--- src/rtl/subpix_sum_sched_pkg.sv ---
// subpix_sum_sched_pkg
//   Shared definitions for the column-sum scheduler: one-hot direction codes
//   driven to the datapath, the datapath latency, and the record types used
//   for tracking issued beats and buffering results.
package subpix_sum_sched_pkg;

  // One-hot window-select codes understood by the column-sum datapath.
  localparam logic [3:0] ST_135_180 = 4'b0001;
  localparam logic [3:0] ST_0_45    = 4'b0010;
  localparam logic [3:0] ST_90_135  = 4'b0100;
  localparam logic [3:0] ST_45_90   = 4'b1000;
  // Code presented whenever no edge beat is issued.
  localparam logic [3:0] ST_IDLE    = ST_0_45;

  // Fixed datapath latency from window-in to column sums out.
  localparam int DP_LAT = 3;

  // Column-sum width produced by the datapath.
  localparam int SUM_W  = 11;

  // Coordinates are carried at this width inside the records; the top level
  // zero-extends its CW-bit coordinates in and truncates them back out, so
  // CW may be anything up to MAX_CW.
  localparam int MAX_CW = 16;

  typedef struct packed {
    logic [SUM_W-1:0]  sl;
    logic [SUM_W-1:0]  sm;
    logic [SUM_W-1:0]  sr;
    logic [3:0]        state;
    logic [MAX_CW-1:0] x;
    logic [MAX_CW-1:0] y;
  } result_t;

  typedef struct packed {
    logic              valid;
    logic [3:0]        state;
    logic [MAX_CW-1:0] x;
    logic [MAX_CW-1:0] y;
  } track_t;

endpackage

--- src/rtl/sched_result_fifo.sv ---
// sched_result_fifo
//   Synchronous FIFO with occupancy count. The head entry is shown on rdata
//   combinationally; rdata reads as zero while the FIFO is empty so that the
//   block outputs are zero after reset.
// Ports:
//   clk, rst      clock, asynchronous active-high reset
//   push, wdata   write one entry (caller guarantees not full)
//   pop           remove the head entry (caller guarantees not empty)
//   rdata         head entry, zero when empty
//   count         number of stored entries, 0..DEPTH
module sched_result_fifo #(
  parameter int DEPTH = 4,
  parameter int W     = 8
) (
  input  logic                     clk,
  input  logic                     rst,
  input  logic                     push,
  input  logic [W-1:0]             wdata,
  input  logic                     pop,
  output logic [W-1:0]             rdata,
  output logic [$clog2(DEPTH):0]   count
);

  localparam int AW = $clog2(DEPTH);

  logic [W-1:0]  mem [DEPTH];
  logic [AW-1:0] wptr;
  logic [AW-1:0] rptr;

  // Pointers wrap naturally because DEPTH is a power of two.
  always_ff @(posedge clk or posedge rst) begin
    if (rst) begin
      wptr  <= '0;
      rptr  <= '0;
      count <= '0;
    end else begin
      if (push) wptr <= wptr + 1'b1;
      if (pop)  rptr <= rptr + 1'b1;
      case ({push, pop})
        2'b10:   count <= count + 1'b1;
        2'b01:   count <= count - 1'b1;
        default: count <= count;
      endcase
    end
  end

  // Storage needs no reset: nothing is visible until count says so.
  always_ff @(posedge clk) begin
    if (push) mem[wptr] <= wdata;
  end

  assign rdata = (count != '0) ? mem[rptr] : '0;

endmodule

--- src/rtl/subpix_sum_sched.sv ---
// subpix_sum_sched
//   Scheduler and flow controller for the 3-stage column-sum datapath.
//   Each accepted beat with in_edge set is issued: its gradient direction is
//   classified combinationally onto dp_state in the same cycle, and its
//   {state, x, y} is tracked for DP_LAT cycles until the datapath sums come
//   back and are captured into an output FIFO. Admission is credit based so
//   that the non-stallable datapath can never overflow the FIFO.
// Ports:
//   clk, rst                   clock, asynchronous active-high reset
//   in_valid/in_ready          input beat handshake
//   in_edge, in_gx, in_gy      edge flag and signed gradients
//   in_x, in_y                 pixel coordinates
//   dp_state                   one-hot window select to datapath
//   dp_sl, dp_sm, dp_sr        datapath column sums (DP_LAT after issue)
//   out_valid/out_ready        result handshake
//   out_sl..out_y, out_state   head result record
//   busy                       anything in flight or buffered
//   issue_cnt                  wrapping count of issued edge beats
//
// Handshakes (both ports): a transfer happens on a rising clk edge where
// valid and ready are both high. out_valid and the out_* record stay stable
// until transferred; in_ready is a function of internal occupancy only and
// never looks at in_valid.
module subpix_sum_sched
  import subpix_sum_sched_pkg::*;
#(
  parameter int GW    = 11,
  parameter int CW    = 11,
  parameter int DEPTH = 4
) (
  input  logic                 clk,
  input  logic                 rst,
  input  logic                 in_valid,
  output logic                 in_ready,
  input  logic                 in_edge,
  input  logic signed [GW-1:0] in_gx,
  input  logic signed [GW-1:0] in_gy,
  input  logic [CW-1:0]        in_x,
  input  logic [CW-1:0]        in_y,
  output logic [3:0]           dp_state,
  input  logic [SUM_W-1:0]     dp_sl,
  input  logic [SUM_W-1:0]     dp_sm,
  input  logic [SUM_W-1:0]     dp_sr,
  output logic                 out_valid,
  input  logic                 out_ready,
  output logic [SUM_W-1:0]     out_sl,
  output logic [SUM_W-1:0]     out_sm,
  output logic [SUM_W-1:0]     out_sr,
  output logic [3:0]           out_state,
  output logic [CW-1:0]        out_x,
  output logic [CW-1:0]        out_y,
  output logic                 busy,
  output logic [15:0]          issue_cnt
);

  localparam int CNTW = $clog2(DEPTH) + 1;
  // One extra bit so fifo_count + inflight (up to DEPTH + DP_LAT) fits.
  localparam int OCCW = CNTW + 1;

  // ---------------------------------------------------------------------
  // Direction classification
  // ---------------------------------------------------------------------
  // Magnitudes at GW+1 bits so that the most negative gradient has a
  // representable absolute value.
  logic [GW:0] gx_e, gy_e, ax, ay;
  logic        lt, opp;
  logic [3:0]  cls;

  always_comb begin
    gx_e = {in_gx[GW-1], in_gx};
    gy_e = {in_gy[GW-1], in_gy};
    ax   = gx_e[GW] ? (~gx_e + 1'b1) : gx_e;
    ay   = gy_e[GW] ? (~gy_e + 1'b1) : gy_e;
    lt   = ay < ax;
    // Zero has a clear sign bit, so it counts as positive here.
    opp  = in_gx[GW-1] ^ in_gy[GW-1];
    case ({lt, opp})
      2'b11:   cls = ST_135_180;
      2'b10:   cls = ST_0_45;
      2'b01:   cls = ST_90_135;
      default: cls = ST_45_90;
    endcase
  end

  // ---------------------------------------------------------------------
  // Admission
  // ---------------------------------------------------------------------
  logic            fire, issue;
  logic [CNTW-1:0] fifo_count;
  logic [OCCW-1:0] inflight, occ;
  track_t          trk [DP_LAT];

  always_comb begin
    inflight = '0;
    for (int i = 0; i < DP_LAT; i++) begin
      inflight = inflight + OCCW'(trk[i].valid);
    end
  end

  // Every beat in flight already owns a FIFO slot, so counting it here is
  // what guarantees the capture push always finds room. Non-edge beats are
  // also held off when no credit is left, which is conservative but simple.
  assign occ      = OCCW'(fifo_count) + inflight;
  assign in_ready = occ < OCCW'(DEPTH);
  assign fire     = in_valid & in_ready;
  assign issue    = fire & in_edge;
  assign dp_state = issue ? cls : ST_IDLE;

  // ---------------------------------------------------------------------
  // Tracking shift register, aligned with the datapath pipeline
  // ---------------------------------------------------------------------
  always_ff @(posedge clk or posedge rst) begin
    if (rst) begin
      for (int i = 0; i < DP_LAT; i++) trk[i] <= '0;
    end else begin
      trk[0].valid <= issue;
      trk[0].state <= cls;
      trk[0].x     <= MAX_CW'(in_x);
      trk[0].y     <= MAX_CW'(in_y);
      for (int i = 1; i < DP_LAT; i++) trk[i] <= trk[i-1];
    end
  end

  always_ff @(posedge clk or posedge rst) begin
    if (rst) begin
      issue_cnt <= '0;
    end else if (issue) begin
      issue_cnt <= issue_cnt + 16'd1;
    end
  end

  // ---------------------------------------------------------------------
  // Capture and output FIFO
  // ---------------------------------------------------------------------
  result_t cap, head;
  logic    push, pop;

  always_comb begin
    cap.sl    = dp_sl;
    cap.sm    = dp_sm;
    cap.sr    = dp_sr;
    cap.state = trk[DP_LAT-1].state;
    cap.x     = trk[DP_LAT-1].x;
    cap.y     = trk[DP_LAT-1].y;
  end

  assign push = trk[DP_LAT-1].valid;
  assign pop  = out_valid & out_ready;

  sched_result_fifo #(
    .DEPTH (DEPTH),
    .W     ($bits(result_t))
  ) u_fifo (
    .clk   (clk),
    .rst   (rst),
    .push  (push),
    .wdata (cap),
    .pop   (pop),
    .rdata (head),
    .count (fifo_count)
  );

  assign out_valid = (fifo_count != '0);
  assign out_sl    = head.sl;
  assign out_sm    = head.sm;
  assign out_sr    = head.sr;
  assign out_state = head.state;
  assign out_x     = head.x[CW-1:0];
  assign out_y     = head.y[CW-1:0];
  assign busy      = (inflight != '0) | (fifo_count != '0);

endmodule
--- config.mk ---
export PLATFORM = asap7
export DESIGN_NAME = subpix_sum_sched
export DESIGN_NICKNAME = d
export VERILOG_FILES = /design/src/rtl/subpix_sum_sched_pkg.sv /design/src/rtl/sched_result_fifo.sv /design/src/rtl/subpix_sum_sched.sv
export SDC_FILE = /design/constraint.sdc
export NUM_CORES = 1
export LEC_CHECK = 0
export BUFFER_PORTS_ARGS = -buffer_cell BUFx4_ASAP7_75t_R
export CORE_MARGIN = 2
export CORE_UTILIZATION = 30
export CORNER = WC
export DETAILED_ROUTE_END_ITERATION = 8
export HOLD_SLACK_MARGIN = 10.0
export PLACE_DENSITY = 0.56
export SLEW_MARGIN = 20
export SYNTH_ARGS = -nofsm -noshare
export SYNTH_HDL_FRONTEND = slang
export SYNTH_SLANG_ARGS = --single-unit
--- constraint.sdc ---
# times in ps, capacitances in fF
create_clock -name clk -period 971 [get_ports clk]
set_input_delay 194.2 -clock clk [delete_from_list [all_inputs] [get_ports clk]]
set_output_delay 194.2 -clock clk [all_outputs]
set_load 2 [all_outputs]
==> flow_summary.yaml, run 1 <==
run_status:
  outcome: "complete, no violations"
route:
  drcViolationCount: 0
  wl_per_cell_um: 2.24
  ant_nets: 0
  wl_m2_um: 2010
  m4_length_um: 371
  dr.pass1.iters: 6
  drt_iter0_drc: 244
  wl_m3_um: 2110
  vias: 13727
  wirelength_um: 4640
  vias_per_cell: 6.63
synthesis:
  ys_types: 38
  ys_seq_area_share_pct: 49.3
  syn_area_um2: 220
  synth_xor_area_share_pct: 2.27
  synth-warning-count: 1
  synth_comb_area_leader: "compound AO/OA/AOI/OAI gates"
  syn_inst: 1597
  yosys.area_share.adder_pct: 0.212
  synth-seq-cells: 340
  synth-compound-area-share_pct: 22.4
  avgSynthCellArea_um2: 0.138
  synth-simple-area-share_pct: 17.9
global_routing:
  grt_pass1_wl_um: 7100
  grt_pass1_vias: 12842
  grt_max_degree: 65
  globalRouteOverflowTotal: 0
  grtUsageTotal_pct: 5.63
placement:
  dpl.cell_count: 2028
  io_buffers: 163
  gp_congestion: 0.524
  dp_hpwl_um: 2960
  place_area_um2: 242
cts:
  clk_latency_ps: 133
  cts_hold_buf: 0
  clk_pin_slew_worst_paths_ps: 24
  postCtsSetupRepairBufs: 0
  cts_tree: "done"
  clk_path_buf_depth: 3
  cts-root-buf: "BUFx8"
  htreeDepth: 1
  ctsResizeCount: 0
  numCtsBuffers: 22
  cts_sinks: 340
power:
  power.leakage_nw: 2760
  powerDensity_nw_per_um2: 6200
  peakVddDrop_mv: 2.83
timing:
  tightest_slew_ps: 228
  maxSlewHeadroom_pct: 28.8
  maxSlewViolCount: 0
  layout_min_cycle_time_ps: 936
  rsz0062_at_grt: "no"
  setup_violations: 0
  finalSetupTns_ps: 0
  skew_ps: 14.1
  max_freq_mhz: 1070
  post-route-period-util_pct: 96.4
  finalHoldViolations: 0
hold_path:
  hp-class: "register to register"
  whs_path_depth: 1
  hold_path_end: "cap[23]"
  hold_start: "trk[60]"
setup_path:
  cp-end-kind: "output pin"
  r2r_start: "push"
  cp_max_fo: 8
  path_class: "input port to output pin"
  rr_endpoint: "issue_cnt[15]"
  cp.arrival_ps: 742
  critPathRequiredTime_ps: 777
  startpoint_type: "input port"
  reg2regPathDepth: 9
  startpoint: "in_gx[3]"
  ff2ff_setup_slack_ps: 264
finish:
  post-route-cell-area_um2: 252
  syn2layout_area_growth_pct: 14.9
  num_antenna_cells: 0
  drive_gt1_share_pct: 36.1
  nNetsFinal: 1891
  finalNonFillerCells: 2072
die:
  chipWidth_um: 31.1
  io_pins: 164
  die_y_um: 31.1
  die-area_um2: 965
  start_util_pct: 30.5
  core_area_um2: 722
  num_rows: 99
run:
  maxCapViolCount: 0
-- synth_stat cells --
cell type,number,area (µm²)
OA31x2,3,0.656
OR2x2,9,0.787
NOR2x1,75,6.56
AOI211x1,2,0.350
OR4x2,1,0.117
AND3x1,11,0.962
DFFHQNx1,236,68.8
TIEHIx1,1,0.0437
XOR2x2,8,1.28
AND4x1,1,0.102
OA211x2,125,14.6
MAJx2,2,0.262
AOI221x1,3,0.612
BUFx8,1,0.175
NAND2x1,177,15.5
OR3x1,18,1.57
FAx1,1,0.204
BUFx4f,2,0.233
BUFx3,1,0.0875
OA21x2,120,12.2
NAND3x1,2,0.321
AO32x1,1,0.117
BUFx2,100,7.29
INVx1,210,9.19
AND5x1,1,0.117
XNOR2x2,22,3.53
OR5x1,7,0.816
DFFASRHQNx1,104,39.4
BUFx6f,4,0.583
AOI21x1,56,6.53
XNOR2x1,1,0.175
OAI21x1,8,0.933
OAI22x1,4,0.583
AO21x1,138,12.1
OR4x1,6,0.612
AND2x2,132,11.5
AO211x2,2,0.467
NOR3x1,2,0.321
-- cells by family after synthesis --
| kind of cell | Yosys count |
|---|---|
| other | 1 |
| buffers and inverters | 318 |
| AOI/OAI and AO/OA | 462 |
| DFF | 340 |
| xor gates and xnor gates | 31 |
| and+or+nand+nor | 442 |
| adders and majority gates | 3 |
-- stage by stage --
| step | total power, W | setup slack, ps | util [%] | hold WS (ps) |
|---|---|---|---|---|
| global placement | 0.00132 | 38.9 | 33.6 | 67.5 |
| CTS | 0.00158 | 33.3 | 34.9 | 61.4 |
| finish | 0.00156 | 34.6 | 35.0 | 59.7 |
| global route | 0.00163 | 18.4 | 35.0 | 60.5 |
| detailed placement | 0.00133 | 35.4 | 33.6 | 67.9 |
| floorplan | 0.00115 | 132 | - | 67.2 |
-- worst max-delay path by stage --
stage,cells past startpoint,slack [ps],endpoint
finish,9,35,dp_state[1]
global placement,9,39,dp_state[1]
global route,9,18,dp_state[1]
floorplan,8,132,dp_state[0]
detailed placement,9,35,dp_state[1]
CTS,9,33,dp_state[1]
-- final cells by class --
| type | count | area, µm² |
|---|---|---|
| tie | 104 | 4.55 |
| inverter | 210 | 9.26 |
| fill | 3381 | 469 |
| tap | 248 | 7.23 |
| clock inverter | 12 | 1.81 |
| sequential | 340 | 108 |
| timing repair buffer | 192 | 19.9 |
| multi-input combinational | 938 | 93.9 |
| clock buffer | 28 | 7.55 |
-- worst max-delay path, stage by stage --
cell and delay, ps:
BUFx4 37, OR5x1 108, OR4x1 66, OA211x2 67
XNOR2x1 36, OR5x1 103, OR2x2 50, OA21x2 36
BUFx4 42
-- cells in the final DEF (no fill, tap or decap), types with 8 or more instances in the layout --
cell         instances
DFFHQNx1           236
INVx1              208
NAND2x1            177
BUFx4              164
AO21x1             138
AND2x2             132
OA211x2            125
OA21x2             120
DFFASRHQNx1        104
TIEHIx1            104
NOR2x1              75
AOI21x1             56
XNOR2x2             22
BUFx16f             20
OR3x1               18
AND3x1              11
OR2x2                9
BUFx2                9
OAI21x1              8
XOR2x2               8
BUFx3                8
-- routing by layer --
metal,up-vias,track usage (%),share of wire [%]
M4,106,1.83,8.0
M5,0,1.25,3.1
M3,491,11.0,46
M7,-,0,0
M6,0,0,0
M2,7649,13.5,43
M1,5481,-,-
-- flip-flops by register name, indices dropped and copies added, names as in the netlist --
name / flops
cap: 26
u_fifo.count: 3
trk: 54
issue_cnt: 16
u_fifo.wptr: 2
u_fifo.mem: 236
u_fifo.rptr: 2
push: 1
-- where the power goes --
part | internal (W) | total (W) | switching, W | leakage [nW]
clock | 0.000133 | 0.000256 | 0.000122 | 182
combinational | 0.000389 | 0.000696 | 0.000305 | 1600
sequential | 0.000537 | 0.000613 | 0.0000754 | 983
total | 0.00106 | 0.00156 | 0.000502 | 2760
Power figures use the tool's default switching activity.
==> run 2: changes to the inputs <==
--- a/config.mk
+++ b/config.mk
@@ -6,6 +6,7 @@
 export NUM_CORES = 1
 export LEC_CHECK = 0
 export BUFFER_PORTS_ARGS = -buffer_cell BUFx4_ASAP7_75t_R
+export CORE_ASPECT_RATIO = 0.5
 export CORE_MARGIN = 2
 export CORE_UTILIZATION = 30
 export CORNER = WC
==> constraint.sdc (replaced) <==
# times in ps, capacitances in fF
create_clock -name clk -period 1120 [get_ports clk]
set_input_delay 224 -clock clk [delete_from_list [all_inputs] [get_ports clk]]
set_output_delay 224 -clock clk [all_outputs]
set_load 2 [all_outputs]
==> flow_summary.yaml, run 2 (synthesized netlist as in run 1, its figures left out) <==
power:
  switchingPower_w: 0.000426
  combPwrFrac_pct: 44.8
  swShare_pct: 31.6
  powerDensity_nw_per_um2: 5380
  power.leakage_nw: 2800
  pwr-share-seq_pct: 39.3
  peakVddDrop_mv: 1.53
  p_int_w: 0.000921
  p_clk_share_pct: 15.9
setup_path:
  startpoint_type: "register"
  path_class: "register to output pin"
  startpoint: "push"
  cpMaxStageDelayCell: "DFFASRHQNx1"
  cp_max_fo: 15
  path_cells: "INVx1 > FAx1 > OAI22x1 > AO211x2 > OR2x2 > OR2x2 > OAI22x1 > BUFx4"
  r2r_start: "push"
  critPathRequiredTime_ps: 896
  critPathMaxStageDelay_ps: 166
  cp-end-kind: "output pin"
  cp.arrival_ps: 787
timing:
  max_freq_mhz: 989
  setup_violations: 0
  maxSlewViolCount: 0
  tightest_slew_ps: 246
  layout_min_cycle_time_ps: 1011
  post-route-period-util_pct: 90.3
  finalHoldViolations: 0
  skew_ps: 15.6
  finalSetupTns_ps: 0
  whs_ps: 60.1
  rsz0062_at_grt: "no"
  maxSlewHeadroom_pct: 23.1
cts:
  clk_pin_slew_worst_paths_ps: 24
  htreeDepth: 1
  cts_sinks: 340
  cts_hold_buf: 0
  clk_path_buf_depth: 3
  ctsResizeCount: 0
  cts_tree: "done"
  postCtsSetupRepairBufs: 0
  numCtsBuffers: 20
  clk_latency_ps: 133
  cts-root-buf: "BUFx8"
route:
  wl_per_cell_um: 2.23
  ant_nets: 0
  vias: 13591
  wl_m3_um: 2140
  wl_m2_um: 1850
  dr.pass1.iters: 3
  m4_length_um: 255
  drcViolationCount: 0
  vias_per_cell: 6.80
  wirelength_um: 4460
  drt_iter0_drc: 300
die:
  num_rows: 70
  chipWidth_um: 42.3
  start_util_pct: 30.5
  die-area_um2: 978
  core_area_um2: 722
  die_y_um: 23.1
  io_pins: 164
hold_path:
  hp-class: "register to register"
  hold_start: "trk[99]"
run_status:
  outcome: "complete, no violations"
finish:
  top_register: "u_fifo.mem"
  fin_util_pct: 34.8
  final_cell_mix: "236 x DFFHQNx1, 208 x INVx1, 177 x NAND2x1"
  mostFrequentLayoutCell: "DFFHQNx1"
  num_antenna_cells: 0
  nNetsFinal: 1891
  drive_gt1_share_pct: 36.0
  largest_reg_flops: 236
  syn2layout_area_growth_pct: 14.2
placement:
  gp_congestion: 0.525
  io_buffers: 163
  dp_hpwl_um: 2780
global_routing:
  globalRouteOverflowTotal: 0
  grt_pass1_wl_um: 6900
  grtUsageTotal_pct: 5.38
  grt_max_degree: 81
  grt_pass1_vias: 12689
run:
  maxCapViolCount: 0
==> run 2: cell count changes in the layout (fill, tap and decap cells not counted), moves of 2 or more <==
cell          before  now
BUFx3              8    3
CKINVDCx5p33       2    0
BUFx6f             6    3
BUFx8              5    3
BUFx10             0    9
INVx5              0    2
INVx6              3    0
==> run 2: critical path, delay by kind of cell (launching register included) <==
| family | cells | cell delay (ps) |
|---|---|---|
| buf+inv | 2 | 124 |
| fa+ha+maj | 1 | 128 |
| simple gates | 2 | 83 |
| compound gates | 3 | 147 |
| flops | 1 | 166 |
==> run 2: metal layers <==
metal	vias up	track usage, %	part of all wire, %
M1	5480	-	-
M2	7503	12.2	42
M3	446	11.0	48
M4	162	1.43	5.7
M5	0	1.46	4.7
M6	0	0	0
M7	-	0	0
==> run 2: area by class of cell <==
type / instances / area [µm²]
tie: 104 / 4.55
tap: 176 / 5.13
clock inverter: 10 / 1.12
inverter: 210 / 9.26
fill: 3435 / 471
sequential: 340 / 108
multi-input combinational: 938 / 93.9
timing repair buffer: 194 / 21.4
clock buffer: 26 / 7.35
==> run 2: through the flow <==
| stage | cell area [µm²] | cells | setup WS [ps] | power, W |
|---|---|---|---|---|
| after floorplan | 224 | 1700 | 221 | 0.000998 |
| after global placement | 240 | 1950 | 126 | 0.00114 |
| after detailed placement | 240 | 1950 | 123 | 0.00114 |
| after CTS | 248 | 1986 | 101 | 0.00136 |
| after global routing | 251 | 1998 | 67.8 | 0.00141 |
| final | 251 | 1998 | 109 | 0.00135 |
==> run 2: power groups by stage <==
stage / Clock, W / Combinational [W] / Sequential (W)
6_report: 0.000215 / 0.000605 / 0.000530
3_3_place_gp: 0 / 0.000602 / 0.000539
3_5_place_dp: 0 / 0.000603 / 0.000540
2_1_floorplan: 0 / 0.000467 / 0.000531
5_1_grt: 0.000228 / 0.000644 / 0.000537
4_1_cts: 0.000220 / 0.000606 / 0.000531
==> run 2: path summary, 6_finish.rpt <==
| kind | to | slack [ps] | cells after the start |
|---|---|---|---|
| worst max register to register | issue_cnt[15] | 302 | 9 |
| worst min register to register | trk[62] | 60 | 1 |
| worst max-delay path | dp_state[2] | 109 | 8 |
| worst min-delay path | trk[62] | 60 | 1 |
| max in group asynchronous | trk[39] | 812 | 4 |
| min in group asynchronous | issue_cnt[13] | 105 | 2 |
==> run 3: changes to the inputs <==
--- a/config.mk
+++ b/config.mk
@@ -16,4 +16,6 @@
 export SLEW_MARGIN = 20
 export SYNTH_ARGS = -nofsm -noshare
 export SYNTH_HDL_FRONTEND = slang
+export SYNTH_HIERARCHICAL = 1
+export SYNTH_MINIMUM_KEEP_SIZE = 0
 export SYNTH_SLANG_ARGS = --single-unit
==> flow_summary.yaml, run 3 <==
run_status:
  outcome: "complete, no violations"
timing:
  finalSetupTns_ps: 0
  maxSlewViolCount: 0
  layout_min_cycle_time_ps: 974
  setup_violations: 0
  whs_ps: 60.4
  tightest_slew_ps: 241
  skew_ps: 14.3
  maxSlewHeadroom_pct: 24.6
  finalHoldViolations: 0
  rsz0062_at_grt: "no"
  max_freq_mhz: 1030
  post-route-period-util_pct: 86.9
die:
  num_rows: 71
  chipWidth_um: 42.7
  core_area_um2: 741
  die_y_um: 23.4
  die-area_um2: 998
  io_pins: 164
  start_util_pct: 30.4
cts:
  cts_tree: "done"
  cts_sinks: 340
  clk_pin_slew_worst_paths_ps: 25
  clk_latency_ps: 132
  htreeDepth: 1
  numCtsBuffers: 20
  postCtsSetupRepairBufs: 0
  cts-root-buf: "BUFx8"
  clk_path_buf_depth: 3
  ctsResizeCount: 0
  cts_hold_buf: 0
route:
  m4_length_um: 208
  wl_m2_um: 1690
  drcViolationCount: 0
  drt_iter0_drc: 339
  ant_nets: 0
  dr.pass1.iters: 4
  wl_m3_um: 2040
  wl_per_cell_um: 2.10
  wirelength_um: 4200
  vias: 13075
  vias_per_cell: 6.55
finish:
  largest_reg_flops: 236
  area.sequential_um2: 108
  mostFrequentLayoutCell: "NOR2x1"
  syn2layout_area_growth_pct: 11.0
  top_register: "u_fifo/mem"
  finalNonFillerCells: 1997
  multi_input_area_um2: 90.5
  final_cell_mix: "243 x NOR2x1, 236 x DFFHQNx1, 230 x INVx1"
  num_antenna_cells: 0
  post-route-cell-area_um2: 250
  num-fill-cells: 3406
  drive_gt1_share_pct: 28.0
  nNetsFinal: 1889
placement:
  gp_congestion: 0.524
  dpl.cell_count: 1956
  place_area_um2: 238
  dp_hpwl_um: 2750
  io_buffers: 163
global_routing:
  grtUsageTotal_pct: 4.95
  grt_max_degree: 104
  grt_pass1_vias: 12017
  grt_pass1_wl_um: 6400
  globalRouteOverflowTotal: 0
setup_path:
  cp-end-kind: "output pin"
  worst-path-buf-inv: 2
  critPathTopFamily: "compound AO/OA/AOI/OAI gates"
  cp.arrival_ps: 750
  cpMaxStageDelayCell: "OR5x1"
  critPathMaxStageDelay_ps: 92
  startpoint_type: "input port"
  path_cells: "BUFx4 > OR4x2 > OR5x1 > OA211x2 > OA22x2 > OR2x2 > OA221x2 > AO21x2 > BUFx4"
  critPathRequiredTime_ps: 896
  cpMostUsedCell: "BUFx4"
  path_class: "input port to output pin"
  cp_max_fo: 8
synthesis:
  avgSynthCellArea_um2: 0.139
  syn_inst: 1615
  syn_area_um2: 225
  synth-warning-count: 33
power:
  powerDensity_nw_per_um2: 5620
  peakVddDrop_mv: 1.82
  power.leakage_nw: 2710
run:
  maxCapViolCount: 0
hold_path:
  hp-class: "register to register"
-- run 3: cell count changes in the layout (fill, tap and decap cells not counted), sizes merged, moves of 6 or more --
cell and delta:
AND2 -118, AO21 +103, NAND2 -56, OA22 +6, NOR2 +168, OR3 -9, AOI21 -49, INV +15
OA21 -48
-- run 3: report_power, final --
group,internal [W],switching (W)
clock,0.000128,0.0000966
combinational,0.000368,0.000260
sequential,0.000468,0.0000803
total,0.000963,0.000437
-- run 3: final cells by class --
| type | instances | area share (%) |
|---|---|---|
| Clock buffer | 34 | 3.49 |
| Clock inverter | 1 | 0.140 |
| Inverter | 234 | 4.15 |
| Multi-Input combinational cell | 919 | 36.2 |
| Sequential cell | 340 | 43.4 |
| Tap cell | 178 | 2.08 |
| Tie cell | 104 | 1.82 |
| Timing Repair Buffer | 187 | 8.71 |
-- run 3: worst paths after layout --
kind	cells past startpoint	to	start	slack [ps]
hold / removal	1	cap[5]	trk[42]	60
setup / recovery	9	dp_state[1]	in_gy[1]	146
max in group asynchronous	5	cap[9]	rst	727
setup reg to reg	9	issue_cnt[15]	push	384
min in group asynchronous	2	cap[32]	rst	119
hold reg to reg	1	cap[5]	trk[42]	60
-- run 3: through the flow --
step / power, W / utilization [%] / setup slack (ps)
final: 0.00140 / 33.7 / 146
after global routing: 0.00146 / 33.7 / 135
after CTS: 0.00141 / 33.4 / 146
after detailed placement: 0.00119 / 32.2 / 147
after global placement: 0.00118 / 31.9 / 149
after floorplan: 0.00106 / - / 231
-- run 3: worst reg2reg max path, delay by kind of cell (launching register included) --
family,cells,stage delay (ps)
AOI/OAI and AO/OA,2,115
and+or+nand+nor,3,271
xor gates and xnor gates,1,46
adders and majority gates,1,83
DFF,1,86
buffers and inverters,2,109
-- run 3: layer usage --
metal	vias up	GRT usage (%)	part of all wire (%)
M3	413	10.3	49
M2	7033	10.8	40
M1	5445	-	-
M5	2	1.78	6.3
M7	-	0	0
M6	0	0	0
M4	182	1.25	5.0
